## src/rtl/lsu_pkg.sv

```systemverilog
// Shared constants, state encoding and request-legality helper for the load/store unit.
package lsu_pkg;

    // Number of implemented data_memory words; word index 127 does not exist.
    localparam int MEM_WORDS_DEFAULT = 127;

    // RISC-V funct3 encodings for the load/store widths.
    localparam logic [2:0] F3_B  = 3'b000;
    localparam logic [2:0] F3_H  = 3'b001;
    localparam logic [2:0] F3_W  = 3'b010;
    localparam logic [2:0] F3_BU = 3'b100;
    localparam logic [2:0] F3_HU = 3'b101;

    typedef enum logic [1:0] {
        IDLE  = 2'd0,
        READ  = 2'd1,
        WRITE = 2'd2,
        RESP  = 2'd3
    } lsu_state_e;

    // Stores only have signed widths; loads also have the unsigned variants.
    function automatic logic funct3_legal(input logic is_write, input logic [2:0] f3);
        if (is_write) begin
            return f3 inside {F3_B, F3_H, F3_W};
        end
        return f3 inside {F3_B, F3_H, F3_W, F3_BU, F3_HU};
    endfunction

endpackage

```

## src/rtl/load_store_unit_if.sv

```systemverilog
// Request/response handshake between the execute stage (master) and the load/store unit (slave).
interface load_store_unit_if;

    logic        req_valid;
    logic        req_ready;
    logic        req_write;
    logic [2:0]  req_funct3;
    logic [31:0] req_addr;
    logic [31:0] req_wdata;

    logic        resp_valid;
    logic [31:0] resp_rdata;
    logic        resp_err;

    modport master (
        output req_valid, req_write, req_funct3, req_addr, req_wdata,
        input  req_ready, resp_valid, resp_rdata, resp_err
    );

    modport slave (
        input  req_valid, req_write, req_funct3, req_addr, req_wdata,
        output req_ready, resp_valid, resp_rdata, resp_err
    );

endinterface

```

## src/rtl/lsu_align.sv

```systemverilog
// Lane steering: extracts and extends load data, and merges sub-word store data into a word.
module lsu_align
    import lsu_pkg::*;
(
    input  logic [2:0]  funct3,
    input  logic [1:0]  lane,
    input  logic [31:0] word,
    input  logic [31:0] wdata,
    output logic [31:0] load_data,
    output logic [31:0] store_word
);

    logic [7:0]  byte_sel;
    logic [15:0] half_sel;

    // Select the addressed byte/half and build both the load result and the merged store word.
    always_comb begin
        // NOTE: every signal gets a default before the case so no path leaves it unassigned (no latch).
        byte_sel   = word[{lane, 3'b000} +: 8];
        half_sel   = lane[1] ? word[31:16] : word[15:0];
        load_data  = word;
        store_word = wdata;

        case (funct3)
            F3_B:    load_data = {{24{byte_sel[7]}}, byte_sel};
            F3_H:    load_data = {{16{half_sel[15]}}, half_sel};
            F3_BU:   load_data = {24'h000000, byte_sel};
            F3_HU:   load_data = {16'h0000, half_sel};
            default: load_data = word;
        endcase

        case (funct3)
            F3_B: begin
                store_word = word;
                store_word[{lane, 3'b000} +: 8] = wdata[7:0];
            end
            F3_H: begin
                store_word = word;
                store_word[{lane[1], 4'b0000} +: 16] = wdata[15:0];
            end
            default: store_word = wdata;
        endcase
    end

endmodule

```

## src/rtl/load_store_unit.sv

```systemverilog
// Byte-addressed load/store front end: turns LB/LH/LW/LBU/LHU/SB/SH/SW into
// word accesses on data_memory, with read-modify-write for sub-word stores.
module load_store_unit
    import lsu_pkg::*;
#(
    parameter int ADDR_WIDTH = 7,
    parameter int MEM_WORDS  = MEM_WORDS_DEFAULT,
    parameter int DATA_WIDTH = 32
) (
    input  logic                  clk,
    input  logic                  rst_n,
    load_store_unit_if.slave      bus,
    output logic                  memRead,
    output logic                  memWrite,
    output logic [ADDR_WIDTH-1:0] mem_address,
    output logic [DATA_WIDTH-1:0] mem_writeData,
    input  logic [DATA_WIDTH-1:0] mem_readData
);

    localparam logic [ADDR_WIDTH:0] WORD_LIMIT = MEM_WORDS[ADDR_WIDTH:0];

    lsu_state_e             state_q;
    lsu_state_e             state_d;
    logic [ADDR_WIDTH+1:0]  addr_q;
    logic [2:0]             funct3_q;
    logic                   write_q;
    logic [DATA_WIDTH-1:0]  data_q;
    logic                   req_err;
    logic [ADDR_WIDTH-1:0]  req_index;
    logic [DATA_WIDTH-1:0]  load_data;
    logic [DATA_WIDTH-1:0]  store_word;

    assign req_index = bus.req_addr[ADDR_WIDTH+1:2];

    // Reject illegal widths, misalignment and addresses outside the implemented words.
    always_comb begin
        req_err = 1'b0;
        if (!funct3_legal(bus.req_write, bus.req_funct3)) begin
            req_err = 1'b1;
        end
        if ((bus.req_funct3 == F3_H || bus.req_funct3 == F3_HU) && bus.req_addr[0]) begin
            req_err = 1'b1;
        end
        if (bus.req_funct3 == F3_W && bus.req_addr[1:0] != 2'b00) begin
            req_err = 1'b1;
        end
        if (bus.req_addr[31:ADDR_WIDTH+2] != '0) begin
            req_err = 1'b1;
        end
        if ({1'b0, req_index} >= WORD_LIMIT) begin
            req_err = 1'b1;
        end
    end

    lsu_align u_align (
        .funct3     (funct3_q),
        .lane       (addr_q[1:0]),
        .word       (mem_readData),
        .wdata      (data_q),
        .load_data  (load_data),
        .store_word (store_word)
    );

    // State register; reset drops any in-flight request and its response.
    always_ff @(posedge clk) begin
        // NOTE: registers use non-blocking assignments so all of them sample pre-edge values.
        if (!rst_n) begin
            state_q <= IDLE;
        end else begin
            state_q <= state_d;
        end
    end

    // Next-state and memory/handshake control decoded from state and latched request.
    always_comb begin
        state_d        = state_q;
        memRead        = 1'b0;
        memWrite       = 1'b0;
        mem_address    = '0;
        mem_writeData  = '0;
        bus.req_ready  = 1'b0;
        bus.resp_valid = 1'b0;

        case (state_q)
            IDLE: begin
                bus.req_ready = 1'b1;
                if (bus.req_valid) begin
                    if (req_err) begin
                        state_d = RESP;
                    end else if (bus.req_write && bus.req_funct3 == F3_W) begin
                        state_d = WRITE;
                    end else begin
                        state_d = READ;
                    end
                end
            end
            READ: begin
                memRead     = 1'b1;
                mem_address = addr_q[ADDR_WIDTH+1:2];
                state_d     = write_q ? WRITE : RESP;
            end
            WRITE: begin
                memWrite      = 1'b1;
                mem_address   = addr_q[ADDR_WIDTH+1:2];
                mem_writeData = data_q;
                state_d       = RESP;
            end
            RESP: begin
                bus.resp_valid = 1'b1;
                state_d        = IDLE;
            end
            default: state_d = IDLE;
        endcase
    end

    // Request latch, store-data merge and response data; response fields hold between responses.
    always_ff @(posedge clk) begin
        if (!rst_n) begin
            addr_q         <= '0;
            funct3_q       <= F3_B;
            write_q        <= 1'b0;
            data_q         <= '0;
            bus.resp_rdata <= '0;
            bus.resp_err   <= 1'b0;
        end else begin
            case (state_q)
                IDLE: begin
                    if (bus.req_valid) begin
                        addr_q   <= bus.req_addr[ADDR_WIDTH+1:0];
                        funct3_q <= bus.req_funct3;
                        write_q  <= bus.req_write;
                        data_q   <= bus.req_wdata;
                        if (req_err) begin
                            bus.resp_rdata <= '0;
                            bus.resp_err   <= 1'b1;
                        end
                    end
                end
                READ: begin
                    if (write_q) begin
                        data_q <= store_word;
                    end else begin
                        bus.resp_rdata <= load_data;
                        bus.resp_err   <= 1'b0;
                    end
                end
                WRITE: begin
                    bus.resp_rdata <= '0;
                    bus.resp_err   <= 1'b0;
                end
                default: ;
            endcase
        end
    end

endmodule

```

## src/flat_wrapper.sv

```systemverilog
// flat-port wrapper written by rule: the top's interface ports become plain ports
module load_store_unit_flat import lsu_pkg::*;
#(
    parameter int ADDR_WIDTH = 7,
    parameter int MEM_WORDS  = MEM_WORDS_DEFAULT,
    parameter int DATA_WIDTH = 32
)
  (clk, rst_n, memRead, memWrite, mem_address, mem_writeData, mem_readData, bus_req_valid, bus_req_write, bus_req_funct3, bus_req_addr, bus_req_wdata, bus_req_ready, bus_resp_valid, bus_resp_rdata, bus_resp_err);
  load_store_unit_if bus_i ();
  input  logic clk;
  input  logic rst_n;
  output logic memRead;
  output logic memWrite;
  output logic [ADDR_WIDTH-1:0] mem_address;
  output logic [DATA_WIDTH-1:0] mem_writeData;
  input  logic [DATA_WIDTH-1:0] mem_readData;
  input wire logic [$bits(bus_i.req_valid)-1:0] bus_req_valid;
  input wire logic [$bits(bus_i.req_write)-1:0] bus_req_write;
  input wire logic [$bits(bus_i.req_funct3)-1:0] bus_req_funct3;
  input wire logic [$bits(bus_i.req_addr)-1:0] bus_req_addr;
  input wire logic [$bits(bus_i.req_wdata)-1:0] bus_req_wdata;
  output wire logic [$bits(bus_i.req_ready)-1:0] bus_req_ready;
  output wire logic [$bits(bus_i.resp_valid)-1:0] bus_resp_valid;
  output wire logic [$bits(bus_i.resp_rdata)-1:0] bus_resp_rdata;
  output wire logic [$bits(bus_i.resp_err)-1:0] bus_resp_err;
  assign bus_i.req_valid = bus_req_valid;
  assign bus_i.req_write = bus_req_write;
  assign bus_i.req_funct3 = bus_req_funct3;
  assign bus_i.req_addr = bus_req_addr;
  assign bus_i.req_wdata = bus_req_wdata;
  assign bus_req_ready = bus_i.req_ready;
  assign bus_resp_valid = bus_i.resp_valid;
  assign bus_resp_rdata = bus_i.resp_rdata;
  assign bus_resp_err = bus_i.resp_err;
  load_store_unit #(.ADDR_WIDTH(ADDR_WIDTH), .MEM_WORDS(MEM_WORDS), .DATA_WIDTH(DATA_WIDTH)) u_core (.clk(clk), .rst_n(rst_n), .bus(bus_i), .memRead(memRead), .memWrite(memWrite), .mem_address(mem_address), .mem_writeData(mem_writeData), .mem_readData(mem_readData));
endmodule
```

## config.mk

```make
export PLATFORM = ihp-sg13g2
export DESIGN_NAME = load_store_unit_flat
export DESIGN_NICKNAME = d
export VERILOG_FILES = /design/src/rtl/lsu_pkg.sv /design/src/rtl/load_store_unit_if.sv /design/src/rtl/lsu_align.sv /design/src/rtl/load_store_unit.sv /design/src/flat_wrapper.sv
export SDC_FILE = /design/constraint.sdc
export NUM_CORES = 1
export LEC_CHECK = 0
export BUFFER_PORTS_ARGS = -buffer_cell sg13g2_buf_2
export CAP_MARGIN = 20
export CORE_ASPECT_RATIO = 0.6
export CORE_MARGIN = 20
export CORE_UTILIZATION = 50
export CTS_CLUSTER_DIAMETER = 80
export DETAILED_ROUTE_END_ITERATION = 16
export HOLD_SLACK_MARGIN = 0.08
export PLACE_DENSITY = 0.83
export SETUP_SLACK_MARGIN = 0.3
export SLEW_MARGIN = 20
export SYNTH_ARGS = -nofsm -noshare
export SYNTH_HDL_FRONTEND = slang
export SYNTH_SLANG_ARGS = --single-unit
```

## constraint.sdc

```tcl
create_clock -name clk -period 3.2 [get_ports clk]
set_input_delay 0.32 -clock clk [delete_from_list [all_inputs] [get_ports clk]]
set_output_delay 0.32 -clock clk [all_outputs]
set_load 0.01 [all_outputs]
```

==> results of run 1 <==
final cells by class:
type	count	share of cell area, %
flip-flops and latches	80	33.3
repair buffers	231	17.0
multi-input cells	439	36.7
tie cells	80	4.94
inverters	33	1.64
clock buffers	17	6.38
power by group through the flow:
stage	Combinational [mW]	Sequential, mW	Clock, mW
floorplan	0.276	1.50	0
global placement	0.408	1.51	0
detailed placement	0.422	1.51	0
CTS	0.425	1.50	1.08
global route	0.473	1.51	1.12
finish	0.435	1.50	1.07
cell families after synthesis:
family	Yosys count	synth area share, %
buf+inv	86	8.40
simple gates	236	22.9
other cells	1	0.0807
mux	14	3.27
flops	80	43.6
compound gates	189	21.7
routing by layer:
metal / up-vias / track usage, % / routed length, um
Metal5: - / 0 / 86
Metal4: 20 / 0.212 / 1480
Metal3: 285 / 20.5 / 13200
Metal2: 2459 / 26.5 / 11900
Metal1: 2647 / - / -
metrics by stage:
stage          utilization (%)  instance area (um2)  total power, mW
6_report                  69.2                11800             3.01
2_1_floorplan                -                 9570             1.78
4_1_cts                   69.2                11800             3.01
3_5_place_dp              64.8                11000             1.94
5_1_grt                   69.2                11800             3.10
3_3_place_gp              64.8                11000             1.92
flip-flops by register name, indices dropped and copies added, names as in the netlist:
signal / count
u_core.state_q: 2
u_core.bus.resp_err: 1
u_core.funct3_q: 3
u_core.write_q: 1
u_core.bus.resp_rdata: 32
u_core.data_q: 32
u_core.addr_q: 9
placed cells by master (no fill, tap or decap), types with 2 or more instances in the layout:
cell type and instances:
nor2_1 31, and2_1 46, a21oi_2 3, nor4_1 6, tiehi 80, buf_1 53
and3_1 11, a221oi_1 16, mux2_1 12, and4_1 2, nand4_1 3, a21oi_1 60
buf_16 16, a22oi_1 48, inv_1 32, mux4_1 2, o21ai_1 48, or2_1 3
nand2_1 74, buf_2 178, a21o_1 14, nor3_1 11, nand2b_1 26, nand3b_1 3
dfrbpq_1 80, nor2b_1 3, nand3_1 11
worst min-delay path by stage:
| stage | startpoint | end | slack (ns) | depth (start not counted) |
|---|---|---|---|---|
| after global placement | u_core.bus.resp_rdata[31]$_SDFFE_PN0P_ | u_core.bus.resp_rdata[31]$_SDFFE_PN0P_ | 0.27 | 2 |
| final | bus_req_addr[0] | u_core.addr_q[0]$_SDFFE_PN0P_ | 0.21 | 3 |
| after detailed placement | u_core.bus.resp_rdata[31]$_SDFFE_PN0P_ | u_core.bus.resp_rdata[31]$_SDFFE_PN0P_ | 0.28 | 2 |
| after global routing | bus_req_addr[6] | u_core.addr_q[6]$_SDFFE_PN0P_ | 0.19 | 3 |
| after CTS | bus_req_write | u_core.write_q$_SDFFE_PN0P_ | 0.19 | 3 |
| after floorplan | u_core.data_q[19]$_SDFFE_PN0P_ | u_core.data_q[19]$_SDFFE_PN0P_ | 0.28 | 2 |
critical path, stage by stage, from the launching register on:
cell      delay (ns)
dfrbpq_1        0.25
inv_1           0.11
nor2_1          0.32
buf_1           0.22
buf_1           0.17
buf_1           0.16
and2_1          0.12
buf_2           0.09
==> metrics, run 1 <==
total negative slack=0 ns; hold_ws=0.210 ns; critical path endpoint=mem_writeData[21]; Final Max Slew Viols=0; Tmin final=2.06 ns; initial antenna violation count=0; Synth top cells by count=dfrbpq_1, nand2_1, a21oi_1; count of different cell masters after synthesis=35; CTS root buffer=buf_8; r2r setup slk=1.43 ns; Tcrit/Tclk final=64.3%; Gate power share=14.5%; total track usage=a little under an eighth; Max Buffers Root-to-Sink=2; via/cell ratio=6.15; DRC Markers=0; post-synth top area share=43.6%; Setup WS post-layout=between 1 and 1.5 ns; die width=213 um; count of final setup violators=0; CTS H-tree depth=4; Critical Setup Path Class=flip-flop to primary output; first drt pass iteration count=4; skew final=0.0101 ns; CTS sink cnt=80; Die H=144 um; Slew headroom=85.2%; WL final=26600 um; R2R cell count=9; Post-CTS Setup Bufs=0; CP Launch Type=flip-flop; via count=around 5400; post_cts resized=0; CTS Hold Bufs=0; Mapped Area=about 9000 um2; Layout area overhead=30.7%; Core Footprint=roughly 17000 um2; vias in the first global route=5471; die area=30700 um2; routed length per instance=roughly 30 um; placed cell count=approximately 860; share of post-route cells with drive strength above 1=23.2%; Most used DFF post-synth=dfrbpq_1; pwr dens=~260 nW/um2; clock insertion delay at the later pin of the skew report=about 0.3 ns; Final Hold Viols=0; Non-Filler Instances=880; R2R Path Start=u_core.state_q[0]$_SDFFE_PN0P_; filler instances=around 850; post-synthesis sequential area ratio=43.6%; Fmax=0.486 GHz; gr ovfl total=0; CTS tree=built; part of the power in registers=50.0%; yosys warns=1; status=finished with violations; DP HPWL=22500 um; Max Cap Viol=0; Crit Path Max Fanout=8; I/O Pins=approximately 180; synthesized instance count=606; Final Wtd Congestion=approximately 0.6; largest net degree at the start of global routing=17; Critical Path RT=2.88 ns; count leader, synth=dfrbpq_1; Hold Crit Class=input pin to flip-flop; clock network power share=35.6%; VDD IR max=12.9 mV; Port Buffers=178; switch share=a little over 20%; area of the multi-input gates=approximately 4300 um2; wire length of the first global-routing pass=39300 um; P_leak=399 nW; Starting Density=52.9%; switching power=0.625 mW; internal power=2.38 mW; post-route ant nets=0; Mean Syn Cell Area=14.8 um2; fin nets=985; Rows=26; failing checks=max-fanout violations; max-fanout violation count=1; top area cells in the synthesized netlist=dfrbpq_1, a21oi_1, nand2_1, a22oi_1, o21ai_1; Initial DRC Count=around 360; Synth Register Bits=80; number of CTS-inserted buffers=17; first element of the critical path=u_core.state_q[1]$_SDFFE_PN0P_; dpl ws=1.31 ns; ANT cells=0; area leader, netlist=dfrbpq_1; RSZ-0062 raised after global routing=no; clk slew on worst S/H paths=0.03 ns; crit end category=primary output; crit path DAT=1.74 ns; Worst Max-Slew Pin Slew=0.371 ns; RR Endpoint=u_core.bus.resp_rdata[20]$_SDFFE_PN0P_; TAP cells=0; Storage cell area=between 3000 and 4000 um2
No activity file was read; power rests on OpenSTA's default activity.
==> inputs of run 2 (changes only) <==
Settings changed: ABC_AREA set to 1, CORE_UTILIZATION 50 to 48.
Clock period 3.2 ns to 1.8 ns, I/O delays scaled along.
==> run 2 against run 1 <==
Net effect:
- the flow still finishes with violations (max-fanout violations)
- largest power group unchanged
- setup slack worse by 0.79 ns
- clock skew decreased by 0.0027 ns
- wire length decreased by 1.1%
- synthesized cell count rose by 10%
- sequential power up 78%
- hold slack got worse by 0.11 ns
- non-clock buffer count rose by 24
- first-iteration DRC count decreased by 10%
- critical endpoint is now u_core.bus.resp_rdata[3]$_SDFFE_PN0P_
- die area up 2.7%
- via count rose by 1.4%
==> metrics, run 2 <==
Initial DRC Count=324 (was 361); post-synth top area share=43.8% (was 43.6%); via count=5487 (was 5411); final instance area=12100 um2 (was 11800 um2); Max Cap Viol=0 (unchanged); total track usage=10.8% (was 11.6%); first element of the critical path=u_core.state_q[1]$_SDFFE_PN0P_ (unchanged); Max Buffers Root-to-Sink=2 (unchanged); yosys warns=1 (unchanged); initial antenna violation count=0 (unchanged); CTS H-tree depth=4 (unchanged); count of final setup violators=0 (unchanged); routed length on Metal3=12900 um (was 13200 um); highest routed layer=Metal5 (unchanged); post-route ant nets=0 (unchanged); RR Endpoint=u_core.bus.resp_rdata[3]$_SDFFE_PN0P_ (was u_core.bus.resp_rdata[20]$_SDFFE_PN0P_); Final Max Slew Viols=0 (unchanged); hold_ws=0.105 ns (was 0.210 ns); Tmin final=1.45 ns; fin nets=1077 (was 985); CTS tree=built (unchanged); die width=216 um (was 213 um); commonest non-fill, non-tap cell in the layout=buf_2 (unchanged); Starting Density=49.9% (was 52.9%); Mean Syn Cell Area=13.4 um2 (was 14.8 um2); routed length per instance=27.1 um (was 30.3 um); Hold Crit Class=input pin to flip-flop (unchanged); wire length of the first global-routing pass=38300 um (was 39300 um); DRT Metal2 WL=12100 um (was 11900 um); r2r setup slk=0.35 ns (was 1.43 ns); clock insertion delay at the later pin of the skew report=0.30 ns (about the same); CTS root buffer=buf_8 (unchanged); Tcrit/Tclk final=80.3%; clk slew on worst S/H paths=0.03 ns (about the same); Final Hold Viols=0 (unchanged); Critical Path RT=1.97 ns (was 2.88 ns); vias in the first global route=5539 (was 5471); count leader, synth=nand2_1 (was dfrbpq_1); CP peak stage delay=0.20 ns (was 0.32 ns); count of different cell masters after synthesis=24 (was 35); total negative slack=0 ns (unchanged); synthesized instance count=667 (was 606); via/cell ratio=5.65 (was 6.15); top area cells in the synthesized netlist=dfrbpq_1, nand2_1, a21oi_1, nor2_1, o21ai_1 (was dfrbpq_1, a21oi_1, nand2_1, a22oi_1, o21ai_1); Worst Max-Slew Pin Slew=0.334 ns (was 0.371 ns); number of CTS-inserted buffers=17 (unchanged); Port Buffers=178 (unchanged); Mapped Area=8940 um2 (was 8990 um2); critical path endpoint=u_core.bus.resp_rdata[3]$_SDFFE_PN0P_ (was mem_writeData[21]); Critical Setup Path Class=flip-flop to flip-flop (was flip-flop to primary output); I/O Pins=179 (unchanged); Final Wtd Congestion=0.585 (was 0.587); Fmax=0.692 GHz; WL final=26300 um (was 26600 um); Most used DFF post-synth=dfrbpq_1 (unchanged); failing checks=max-fanout violations (unchanged); R2R cell count=10 (was 9); CP cell instances=inv_1, nand2_2, buf_1, buf_1, nor3_2, buf_2, buf_1, buf_2, nand2_1, a21oi_1 (was inv_1, nor2_1, buf_1, buf_1, buf_1, and2_1, buf_2); Placed Area=11100 um2 (was 11000 um2); max-fanout violation count=1 (unchanged); most frequent cells in the layout=buf_2, nand2_1, a21oi_1, dfrbpq_1, tiehi (was buf_2, dfrbpq_1, tiehi, nand2_1, a21oi_1); Die H=146 um (was 144 um); Metal4 wire len=1060 um (was 1480 um); crit path max-delay cell type=dfrbpq_1 (was nor2_1); skew final=0.00741 ns (was 0.0101 ns); VDD IR max=6.11 mV (was 12.9 mV); ANT cells=0 (unchanged); Core Footprint=17900 um2 (was 17000 um2); Synth Register Bits=80 (unchanged); crit end category=flip-flop (was primary output); pwr dens=454 nW/um2 (was 256 nW/um2); CP Launch Type=flip-flop (unchanged); Crit Path Max Fanout=7 (was 8); most frequent CP cell=buf_1 (unchanged); Rows=27 (was 26); share of post-route cells with drive strength above 1=24.2% (was 23.2%); Synth top cells by count=nand2_1, a21oi_1, dfrbpq_1 (was dfrbpq_1, nand2_1, a21oi_1); CTS sink cnt=80 (unchanged); R2R Path Start=u_core.state_q[1]$_SDFFE_PN0P_ (was u_core.state_q[0]$_SDFFE_PN0P_); post-synthesis sequential area ratio=43.8% (was 43.6%); DP HPWL=22000 um (was 22500 um); TAP cells=0 (unchanged); Slew headroom=86.7% (was 85.2%); status=finished with violations (unchanged); biggest regs=u_core.bus.resp_rdata: 32 flops, u_core.data_q: 32 flops, u_core.addr_q: 9 flops (unchanged); RSZ-0062 raised after global routing=no (unchanged); largest net degree at the start of global routing=17 (unchanged); crit path DAT=1.61 ns (was 1.74 ns); P_leak=433 nW (was 399 nW); die area=31500 um2 (was 30700 um2); DRC Markers=0 (unchanged); gr ovfl total=0 (unchanged); Layout area overhead=35.6% (was 30.7%); Power, Total=5.51 mW (was 3.01 mW); area leader, netlist=dfrbpq_1 (unchanged); first drt pass iteration count=4 (unchanged)
run 2: how the worst min path moves through the flow:
stage | startpoint | to | slack [ns] | cells past startpoint
2_1_floorplan | u_core.addr_q[2]$_SDFFE_PN0P_ | u_core.addr_q[2]$_SDFFE_PN0P_ | 0.27 | 2
3_3_place_gp | u_core.addr_q[5]$_SDFFE_PN0P_ | u_core.addr_q[5]$_SDFFE_PN0P_ | 0.28 | 2
6_report | bus_req_addr[7] | u_core.addr_q[7]$_SDFFE_PN0P_ | 0.11 | 3
5_1_grt | mem_readData[20] | u_core.data_q[20]$_SDFFE_PN0P_ | 0.08 | 3
3_5_place_dp | u_core.addr_q[3]$_SDFFE_PN0P_ | u_core.addr_q[3]$_SDFFE_PN0P_ | 0.29 | 2
4_1_cts | bus_req_addr[7] | u_core.addr_q[7]$_SDFFE_PN0P_ | 0.08 | 3
run 2: per-stage QoR:
step | utilization (%) | worst slack, ns | std cells
detailed placement | 62.1 | 0.326 | 938
global placement | 62.1 | 0.358 | 938
CTS | 66.7 | 0.202 | 959
global route | 67.6 | 0.274 | 972
floorplan | - | 0.507 | 746
finish | 67.6 | 0.354 | 972
run 2: cell families (layout without fill, tap and decap cells):
group / count (synthesis) / after routing / synth area share (%)
muxes: 7 / 7 / 1.42
AOI/OAI and AO/OA: 182 / 182 / 19.7
and+or+nand+nor: 303 / 303 / 27.0
buffers and inverters: 94 / 320 / 8.04
DFF: 80 / 80 / 43.8
other: 1 / 80 / 0.0812
run 2: final cells by class:
class	instances	area [um2]
Inverter	48	278
Sequential cell	80	3920
Clock buffer	17	749
Fill cell	943	5800
Tie cell	80	581
Timing Repair Buffer	255	2290
Multi-Input combinational cell	492	4310
run 2: per-layer routing:
| layer | vias up | GRT usage, % |
|---|---|---|
| Metal1 | 2833 | - |
| Metal2 | 2454 | 23.1 |
| Metal3 | 184 | 19.6 |
| Metal4 | 16 | 0.551 |
| Metal5 | - | 0.382 |
run 2: worst max-delay path, delay by kind of cell (launching register included):
kind                   cells  cell delay, ns
AND/OR/NAND/NOR            3            0.36
flip-flops                 1            0.20
buffers and inverters      6            0.67
AO/OA/AOI/OAI              1            0.07
run 2: what timing repair did:
action / 4_1_cts / 5_1_grt
pin swaps: 1 / 5
setup buffers: 0 / 13
hold buffers: 4 / 0
gates resized for setup: 2 / 13
hold endpoints to repair: 6 / 0
endpoints found under the setup margin: 39 / 92
run 2: where the power goes:
group | internal (mW) | switching, mW
logic | 0.351 | 0.565
clock network | 1.33 | 0.589
registers | 2.61 | 0.0599
==> inputs of run 3 (changes only) <==
Clock period 1.8 ns to 1.2 ns, I/O delays scaled along.
==> run 3 against run 2 <==
Net effect:
- global-route usage rose by 2.5 points
- flip-flop and latch count is the same
- setup slack worse by 0.65 ns
- register-to-register slack worse by 0.65 ns
- via count grew 32%
- combinational power rose to 2.7 times the previous value
- first-iteration DRC count rose to 3.1 times the previous value
- hold slack better by 0.011 ns
- critical path type unchanged
- core utilization grew 18 points
- the flow finishes with violations (max-fanout violations, negative setup slack)
- largest power group unchanged
- clock-buffer cell count did not move
- wire length increased by 51%
==> metrics, run 3 (synthesized netlist as in run 2, its figures left out) <==
Critical Setup Path Class=flip-flop to flip-flop (unchanged); fin nets=1204 (was 1077); routed length per instance=36.2 um (was 27.1 um); Storage cell area=3930 um2 (was 3920 um2); count of final setup violators=93 (was 0); Hold Crit Class=input pin to flip-flop (unchanged); crit end category=flip-flop (unchanged); I/O Pins=179 (unchanged); clk slew on worst S/H paths=0.03 ns (about the same); Critical Path RT=1.35 ns (was 1.97 ns); crit path DAT=1.64 ns (was 1.61 ns); post-route ant nets=0 (unchanged); Worst Max-Slew Pin Slew=0.288 ns (was 0.334 ns); die width=216 um (unchanged); Layout area overhead=72.1% (was 35.6%); Final Max Slew Viols=0 (unchanged); Util after Layout=85.8% (was 67.6%); CTS H-tree depth=4 (unchanged); ANT cells=0 (unchanged); VDD IR max=9.02 mV (was 6.11 mV); failing checks=max-fanout violations, negative setup slack (was max-fanout violations); most frequent cells in the layout=buf_2, buf_1, tiehi, nand2_2, dfrbpq_1 (was buf_2, nand2_1, a21oi_1, dfrbpq_1, tiehi); CTS tree=built (unchanged); area of the multi-input gates=5070 um2 (was 4310 um2); RSZ-0062 raised after global routing=yes (was no); TAP cells=0 (unchanged); Metal4 wire len=6130 um (was 1060 um); Setup WS post-layout=-0.295 ns (was 0.354 ns); Tmin final=1.49 ns (was 1.45 ns); share of post-route cells with drive strength above 1=43.3% (was 24.2%); status=finished with violations (unchanged); number of CTS-inserted buffers=17 (unchanged); routed length on Metal3=16700 um (was 12900 um); Non-Filler Instances=1099 (was 972); commonest non-fill, non-tap cell in the layout=buf_2 (unchanged); Initial DRC Count=991 (was 324); biggest regs=u_core.bus.resp_rdata: 32 flops, u_core.data_q: 32 flops, u_core.addr_q: 9 flops (unchanged); P_leak=341 nW (was 433 nW); placed cell count=983 (was 938); Port Buffers=178 (unchanged); Tcrit/Tclk final=125% (was 80.3%); pwr dens=614 nW/um2 (was 454 nW/um2); skew final=0.00637 ns (was 0.00741 ns); highest routed layer=Metal5 (unchanged); DP HPWL=22500 um (was 22000 um); first drt pass iteration count=5 (was 4); Core Footprint=17900 um2 (unchanged); gr ovfl total=0 (unchanged); WL final=39800 um (was 26300 um); initial antenna violation count=0 (unchanged); filler instances=520 (was 943); die area=31500 um2 (unchanged); clock insertion delay at the later pin of the skew report=0.30 ns (about the same); CTS root buffer=buf_8 (unchanged); Power, Total=9.45 mW (was 5.51 mW); total track usage=13.3% (was 10.8%); Die H=146 um (unchanged); Starting Density=49.9% (unchanged); Rows=27 (unchanged); wire length of the first global-routing pass=47100 um (was 38300 um); CP Launch Type=flip-flop (unchanged); Max Buffers Root-to-Sink=2 (unchanged); via/cell ratio=6.61 (was 5.65); DRC Markers=0 (unchanged); max-fanout violation count=1 (unchanged); largest net degree at the start of global routing=17 (unchanged); via count=7268 (was 5487); Final Wtd Congestion=0.595 (was 0.585); r2r setup slk=-0.29 ns (was 0.35 ns); total negative slack=-10.0 ns (was 0 ns); Crit Path Max Fanout=6 (was 7); dpl ws=-0.0808 ns (was 0.326 ns); Slew headroom=88.5% (was 86.7%); vias in the first global route=6483 (was 5539); Max Cap Viol=0 (unchanged); DRT Metal2 WL=16600 um (was 12100 um); Fmax=0.669 GHz (was 0.692 GHz); Final Hold Viols=0 (unchanged); CTS sink cnt=80 (unchanged)
-- run 3: cell count changes in the layout (fill, tap and decap cells not counted), moves of 13 or more --
cell | before | now
a21oi_1 | 87 | 48
a21oi_2 | 0 | 39
buf_1 | 56 | 80
buf_16 | 16 | 34
buf_2 | 191 | 205
buf_8 | 4 | 28
dlygate4sd3_1 | 4 | 48
nand2_1 | 136 | 65
nand2_2 | 5 | 76
nor2_1 | 71 | 34
nor2_2 | 9 | 46
nor2b_1 | 26 | 13
nor2b_2 | 0 | 13
-- run 3: layout make-up --
class / count / area share (%)
clock buffer: 17 / 4.87
tie: 80 / 3.77
multi-input combinational: 492 / 32.9
inverter: 48 / 2.15
timing repair buffer: 382 / 30.8
sequential: 80 / 25.5
-- run 3: final timing paths --
| path | cells past startpoint | endpoint | from |
|---|---|---|---|
| max | 9 | u_core.bus.resp_rdata[24]$_SDFFE_PN0P_ | u_core.addr_q[1]$_SDFFE_PN0P_ |
| min | 3 | u_core.state_q[1]$_SDFFE_PN0P_ | bus_req_valid |
| max reg2reg | 9 | u_core.bus.resp_rdata[24]$_SDFFE_PN0P_ | u_core.addr_q[1]$_SDFFE_PN0P_ |
| min reg2reg | 2 | u_core.bus.resp_rdata[11]$_SDFFE_PN0P_ | u_core.bus.resp_rdata[11]$_SDFFE_PN0P_ |
-- run 3: worst max-delay path, cell delays in order (launching register included) --
cell,delay (ns)
dfrbpq_2,0.25
inv_4,0.06
o21ai_1,0.12
nand2_1,0.15
nand2_2,0.07
nand3_1,0.21
buf_2,0.18
nand3_1,0.07
nand2_1,0.09
a21oi_1,0.13
-- run 3: report_power, final --
part / internal (mW) / total [mW] / switching, mW
logic: 1.13 / 2.45 / 1.32
clock network: 1.99 / 2.96 / 0.963
registers: 3.93 / 4.04 / 0.117
total: 7.06 / 9.45 / 2.40
-- run 3: per-layer routing --
metal	vias to the layer above	track usage, %
Metal5	-	0.327
Metal4	40	1.75
Metal3	810	21.1
Metal2	3326	31.5
Metal1	3092	-
-- run 3: what timing repair did --
action / in CTS / in global routing
setup endpoints to repair: 117 / 123
setup buffers: 30 / 21
gates resized for setup: 132 / 131
hold endpoints to repair: 37 / 0
hold buffers: 48 / 0
pin swaps: 20 / 34
-- run 3: per-stage QoR --
stage	instance area, um2	hold slack, ns
6_report	15400	0.116
3_3_place_gp	11800	0.283
3_5_place_dp	11800	0.289
2_1_floorplan	9810	0.226
5_1_grt	15400	0.106
4_1_cts	14300	0.106
